**config.mk**
```make
export PLATFORM = asap7
export DESIGN_NAME = icache
export DESIGN_NICKNAME = d
export VERILOG_FILES = /design/src/rtl/icache.sv
export SDC_FILE = /design/constraint.sdc
export NUM_CORES = 2
export LEC_CHECK = 0
export BUFFER_PORTS_ARGS = -buffer_cell BUFx2_ASAP7_75t_R
export CAP_MARGIN = 25
export CORE_MARGIN = 2
export CORE_UTILIZATION = 45
export CORNER = TC
export CTS_BUF_LIST = BUFx8_ASAP7_75t_R
export DETAILED_ROUTE_END_ITERATION = 16
export PLACE_DENSITY = 0.65
export SETUP_SLACK_MARGIN = 50.0
export SYNTH_ARGS = -nofsm -noshare
export SYNTH_HDL_FRONTEND = slang
export SYNTH_SLANG_ARGS = --single-unit
```
**constraint.sdc**
```tcl
# times in ps, capacitances in fF
create_clock -name clk_in -period 756 [get_ports clk_in]
set_input_delay 151.2 -clock clk_in [delete_from_list [all_inputs] [get_ports clk_in]]
set_output_delay 151.2 -clock clk_in [all_outputs]
set_load 2 [all_outputs]
```
**src/rtl/icache.sv**
```systemverilog
// icache: direct-mapped, one-word-per-line instruction cache sitting between
// the fetch unit and memctrl. Hits deliver one cycle after the request; misses
// run the icache_in / icache_received / icache_task_out handshake, fill the
// line and then deliver the word unless a flush cancelled it.
// Optional feature: define ICACHE_STAT_EN to add hit_count / miss_count outputs.
module icache #(
  parameter int INDEX_BITS = 6
) (
  input  logic        clk_in,
  input  logic        rst_in,
  input  logic        rdy_in,
  input  logic        fetch_valid,
  input  logic [31:0] fetch_pc,
  input  logic        flush,
  output logic        inst_valid,
  output logic [31:0] inst_out,
  output logic [31:0] inst_pc,
  output logic        busy,
  output logic        icache_in,
  output logic [31:0] icache_address_in,
  input  logic        icache_received,
  input  logic        icache_task_out,
  input  logic [31:0] value_load
`ifdef ICACHE_STAT_EN
  ,
  output logic [31:0] hit_count,
  output logic [31:0] miss_count
`endif
);

  localparam int TAG_BITS = 30 - INDEX_BITS;
  localparam int LINES    = 1 << INDEX_BITS;

  localparam logic [1:0] ST_IDLE = 2'd0;
  localparam logic [1:0] ST_REQ  = 2'd1;
  localparam logic [1:0] ST_WAIT = 2'd2;

  // Line storage: only the valid bits need a reset value.
  logic [LINES-1:0]    valid_r;
  logic [TAG_BITS-1:0] tag_r  [LINES];
  logic [31:0]         data_r [LINES];

  logic [1:0]  state_r;
  logic [31:0] miss_pc_r;
  logic        cancel_r;
  logic        inst_valid_r;
  logic [31:0] inst_out_r;
  logic [31:0] inst_pc_r;
  logic        busy_r;
  logic        req_r;
  logic [31:0] req_addr_r;

  logic [INDEX_BITS-1:0] idx_s;
  logic [INDEX_BITS-1:0] miss_idx_s;
  logic [TAG_BITS-1:0]   tag_s;
  logic [TAG_BITS-1:0]   miss_tag_s;
  logic [31:0]           pc_aligned_s;
  logic                  lookup_s;
  logic                  hit_s;
  logic                  fill_s;
  logic                  deliver_s;
  logic                  unused_s;

  // Address split, lookup and fill/delivery qualifiers.
  always_comb begin
    idx_s        = fetch_pc[2 +: INDEX_BITS];
    tag_s        = fetch_pc[31 -: TAG_BITS];
    pc_aligned_s = {fetch_pc[31:2], 2'b00};
    miss_idx_s   = miss_pc_r[2 +: INDEX_BITS];
    miss_tag_s   = miss_pc_r[31 -: TAG_BITS];
    lookup_s     = (state_r == ST_IDLE) && fetch_valid && !flush;
    hit_s        = valid_r[idx_s] && (tag_r[idx_s] == tag_s);
    // task_out is only meaningful once the request has been accepted
    fill_s       = (state_r == ST_WAIT) && icache_task_out;
    // a flush arriving together with the completing task_out still suppresses delivery
    deliver_s    = fill_s && !cancel_r && !flush;
  end

  // Byte-offset bits of the PC are never used by a word-granular cache.
  assign unused_s = ^{fetch_pc[1:0], miss_pc_r[1:0]};

  // Controller state, valid bits and registered fetch-side/memctrl-side outputs.
  always_ff @(posedge clk_in) begin
    if (rst_in) begin
      state_r      <= ST_IDLE;
      valid_r      <= '0;
      miss_pc_r    <= 32'd0;
      cancel_r     <= 1'b0;
      inst_valid_r <= 1'b0;
      inst_out_r   <= 32'd0;
      inst_pc_r    <= 32'd0;
      busy_r       <= 1'b0;
      req_r        <= 1'b0;
      req_addr_r   <= 32'd0;
    end else if (rdy_in) begin
      inst_valid_r <= 1'b0;
      case (state_r)
        ST_IDLE: begin
          cancel_r <= 1'b0;
          if (lookup_s) begin
            if (hit_s) begin
              inst_valid_r <= 1'b1;
              inst_out_r   <= data_r[idx_s];
              inst_pc_r    <= pc_aligned_s;
            end else begin
              miss_pc_r  <= pc_aligned_s;
              req_r      <= 1'b1;
              req_addr_r <= pc_aligned_s;
              busy_r     <= 1'b1;
              state_r    <= ST_REQ;
            end
          end
        end
        ST_REQ: begin
          if (flush) begin
            cancel_r <= 1'b1;
          end
          if (icache_received) begin
            req_r   <= 1'b0;
            state_r <= ST_WAIT;
          end
        end
        ST_WAIT: begin
          if (flush) begin
            cancel_r <= 1'b1;
          end
          if (fill_s) begin
            valid_r[miss_idx_s] <= 1'b1;
            if (deliver_s) begin
              inst_valid_r <= 1'b1;
              inst_out_r   <= value_load;
              inst_pc_r    <= miss_pc_r;
            end
            busy_r   <= 1'b0;
            cancel_r <= 1'b0;
            state_r  <= ST_IDLE;
          end
        end
        default: begin
          state_r <= ST_IDLE;
        end
      endcase
    end
  end

  // Line data and tag write on fill; the line is kept even when delivery is cancelled.
  always_ff @(posedge clk_in) begin
    if (!rst_in && rdy_in && fill_s) begin
      data_r[miss_idx_s] <= value_load;
      tag_r[miss_idx_s]  <= miss_tag_s;
    end
  end

  assign inst_valid        = inst_valid_r;
  assign inst_out          = inst_out_r;
  assign inst_pc           = inst_pc_r;
  assign busy              = busy_r;
  assign icache_in         = req_r;
  assign icache_address_in = req_addr_r;

`ifdef ICACHE_STAT_EN
  logic [31:0] hit_count_r;
  logic [31:0] miss_count_r;

  // Hit/miss statistics, counted on IDLE lookups only; wrap naturally at 2**32.
  always_ff @(posedge clk_in) begin
    if (rst_in) begin
      hit_count_r  <= 32'd0;
      miss_count_r <= 32'd0;
    end else if (rdy_in && lookup_s) begin
      if (hit_s) begin
        hit_count_r <= hit_count_r + 32'd1;
      end else begin
        miss_count_r <= miss_count_r + 32'd1;
      end
    end
  end

  assign hit_count  = hit_count_r;
  assign miss_count = miss_count_r;
`endif

endmodule

```
==> reports/metrics.json <==
{
  "final.setup_skew_ps": 19.33,
  "detail-route-antenna-nets": 0,
  "synthCells": 20360,
  "critPathCaptureType": "register",
  "global_route.usage.total_pct": 14.39,
  "gp_congestion": 0.6170,
  "clockBufferDepth": 4,
  "layout.cells.most_common": "DFFHQNx1",
  "final_routed_drc_violation_total": 0,
  "cts_resized": 0,
  "worst_path_dominant_cell_family": "simple AND/OR/NAND/NOR gates",
  "clock_insertion_delay_at_the_later_pin_of_the_skew_report_ps": 153,
  "max_freq_ghz": 1.471,
  "netlist_area_mm2": 0.002549,
  "ys.flop_type": "DFFHQNx1",
  "timing.max_cap.violations": 0,
  "cts_setup_buffers": 0,
  "power-per-cell-area_mw_per_mm2": 4431,
  "cts.root.buffer_cell": "BUFx8",
  "fin_area_mm2": 0.002631,
  "grt_overflow": 0,
  "cts.htree.levels": 5,
  "hold_class": "input port to register",
  "synthSimpleGateAreaFrac_pct": 23.01,
  "vias_per_cell": 9.175,
  "power.static_leakage_nw": 2656,
  "max-vdd-ir-drop_mv": 1.934,
  "finalHoldViolCount": 0,
  "ys_types": 42,
  "cts_buffers": 445,
  "synth_compound_area_share_pct": 25.47,
  "die_height_um": 79.27,
  "n_fill_cell": 28070,
  "grt.m4_usage_pct": 5.152,
  "grt_setup_unrepaired": "no",
  "ctsHoldBuffers": 0,
  "route.vias.total": 192200,
  "totalPowerFinal_mw": 11.66,
  "timing.rr.end": "tag_r[25][9]",
  "seq_area_frac_synth_pct": 42.85,
  "drtIter0Drc": 4608,
  "gr-max-usage-layer": "M2",
  "place_inst": 20180,
  "cp_slowest_cell": "OR5x1",
  "m2Wirelength_um": 27840,
  "ff_latch_area_mm2": 0.001092,
  "path_buf_inv": 5,
  "io_pins": 170,
  "final-max-slew-violation-count": 106,
  "synth_comb_area_leader": "compound AO/OA/AOI/OAI gates",
  "ys.warnings.count": 1,
  "starting_utilization_of_the_core_area_pct": 45.18,
  "final_core_utilization_pct": 46.64,
  "layout.nets": 19730,
  "first_global_vias": 156200,
  "multiInputGateArea_mm2": 0.001239,
  "share_of_post_route_cells_with_drive_strength_above_1_pct": 27.90,
  "place_hpwl_um": 48940,
  "synth_fa_ha_area_share_pct": 0,
  "synth.avg_cell_area_um2": 0.1252,
  "max_slew.worst_pin.slew_ps": 382.6,
  "timing.reg2reg.worst_path_depth": 9,
  "worst_ep_required_time_ps": 884,
  "run_status": "complete, but fails checks",
  "wl_m3_um": 37230,
  "die_width_um": 79.27,
  "design.die.area_mm2": 0.006283,
  "tritoncts": "done",
  "commonest_cells_after_routing_fill_and_taps_aside": "DFFHQNx1 (3,744), NAND2x1 (3,071), AO21x1 (2,557), OA21x2 (1,780), INVx1 (1,643)",
  "grt_pass1_wl_um": 108700,
  "fraction_of_registers_with_async_set_reset_pct": 0,
  "hp-start": "fetch_pc[31]",
  "worst-r2r-setup-slack_ps": 133,
  "row_count": 278,
  "critical_path.max_fanout": 36,
  "drt_pre_antenna_iters": 6,
  "wirelength_um": 79700,
  "synth_seq_cells": 3746,
  "start_kind": "input port",
  "cp.arrival_ps": 808,
  "synth.top_cell.area_share_pct": 42.85,
  "final_period_minus_worst_setup_slack_ps": 679.7,
  "clk_transition_reported_paths_ps": 15,
  "core-area_mm2": 0.005642,
  "avgRoutedWirePerCell_um": 3.805,
  "placedInstanceArea_mm2": 0.002521,
  "report.final.setup_viol": 0,
  "finalCritPeriodShare_pct": 89.91,
  "gr-usage-m2_pct": 33.72,
  "relSlewSlack_pct": -19.58,
  "critical_path_cell_list": "BUFx8, INVx8, BUFx10, OA211x2, OR3x1, OA211x2, OR3x1, OA211x2, XNOR2x2, OR4x1, OR5x1, OAI21x1, BUFx6f, BUFx6f, AND4x1, OA21x2",
  "hold_end": "miss_pc_r[31]",
  "worstHoldPathCells": 2,
  "grt_start_max_net_pins": 146,
  "m4_wirelength_um": 12250,
  "numClockSinks": 3746,
  "grtUsagem3_pct": 28.68,
  "final-instance-count-excl-fill": 20950,
  "syn2layout_area_growth_pct": 3.217,
  "worstReg2RegStart": "state_r[1]",
  "synthDominantAreaCellType": "DFFHQNx1",
  "worstSetupPathType": "input port to register",
  "failed_checks": "slew limit",
  "antenna_cell_count": 0,
  "synth_area_leaders": "DFFHQNx1 (43%), NAND2x1 (11%), AO21x1 (8.8%)",
  "buffer_ports.inserted": 163,
  "critPathMostFrequentCell": "OA211x2",
  "synthXorXnorAreaFrac_pct": 0.1007,
  "slowest_delay_ps": 60
}
==> logic make-up (layout without fill, tap and decap cells) <==
logic type             count (synthesis)  after routing
buffers and inverters               3583           3196
other                                  1              4
XOR/XNOR                              16             16
AO/OA/AOI/OAI                       6339           6339
AND/OR/NAND/NOR                     6672           6672
flip-flops                          3746           3746
==> state kept, by name (all words and copies together) (netlist names), 2 cells and up <==
name / count
data_r: 2048
inst_out: 32
inst_pc: 30
miss_pc_r: 30
state_r: 2
tag_r: 1536
valid_r: 64
==> worst register-to-register path: cells and delay by family (launching register included) <==
family          cells  stage delay (ps)
flops               1               58
simple gates        4              331
buf+inv             4              167
compound gates      1               44
==> report_power, final <==
group | internal [mW] | total, mW | switching (mW)
clock | 2.46 | 4.69 | 2.23
combinational | 0.390 | 1.04 | 0.646
sequential | 5.92 | 5.94 | 0.0172
total | 8.76 | 11.7 | 2.89
==> synthesized netlist by cell type (26+ instances only) <==
| cell type | instances |
|---|---|
| DFFHQNx1 | 3746 |
| NAND2x1 | 3071 |
| AO21x1 | 2557 |
| BUFx2 | 2031 |
| OA21x2 | 1780 |
| OA211x2 | 1579 |
| INVx1 | 1502 |
| NOR2x1 | 1185 |
| AND3x1 | 1169 |
| OR3x1 | 562 |
| AND2x2 | 344 |
| OR2x2 | 197 |
| OAI21x1 | 149 |
| OR4x1 | 81 |
| AOI211x1 | 77 |
| AO33x2 | 45 |
| BUFx3 | 43 |
| AO221x1 | 37 |
| AOI21x1 | 37 |
| AND4x1 | 30 |
| OA33x2 | 26 |
==> through the flow <==
stage	hold slack, ps	setup slack, ps	TNS (ps)
floorplan	49.54	89.12	0
global placement	50.44	-25.17	-887.9
detailed placement	51.03	-23.08	-754.4
CTS	6.926	153.6	0
global route	21.46	100.8	0
finish	40.85	76.30	0
==> final cells by class <==
class	count	area share, %
Clock buffer	533	3.544
Clock inverter	233	0.6317
Inverter	1503	2.524
Multi-Input combinational cell	13030	47.07
Sequential cell	3746	41.51
Tap cell	976	1.082
Tie cell	4	0.006649
Timing Repair Buffer	927	3.628
==> per-layer routing <==
layer	vias to the layer above	part of all wire, %
M6	4	0.043
M7	-	0.011
M4	1480	15
M3	15590	47
M5	36	2.9
M1	66790	-
M2	108300	35
==> worst max path at each step <==
stage                     cells after the start  slack [ps]        start            to
final                                        16          76  fetch_pc[2]   inst_out[6]
after global routing                         16         101  fetch_pc[2]  inst_out[17]
after CTS                                    17         154  fetch_pc[2]   inst_out[6]
after detailed placement                     17         -23  fetch_pc[2]   inst_out[1]
after global placement                       16         -25  fetch_pc[2]  inst_out[23]
after floorplan                              16          89  fetch_pc[2]  inst_out[10]
No activity file was read; power rests on OpenSTA's default activity.
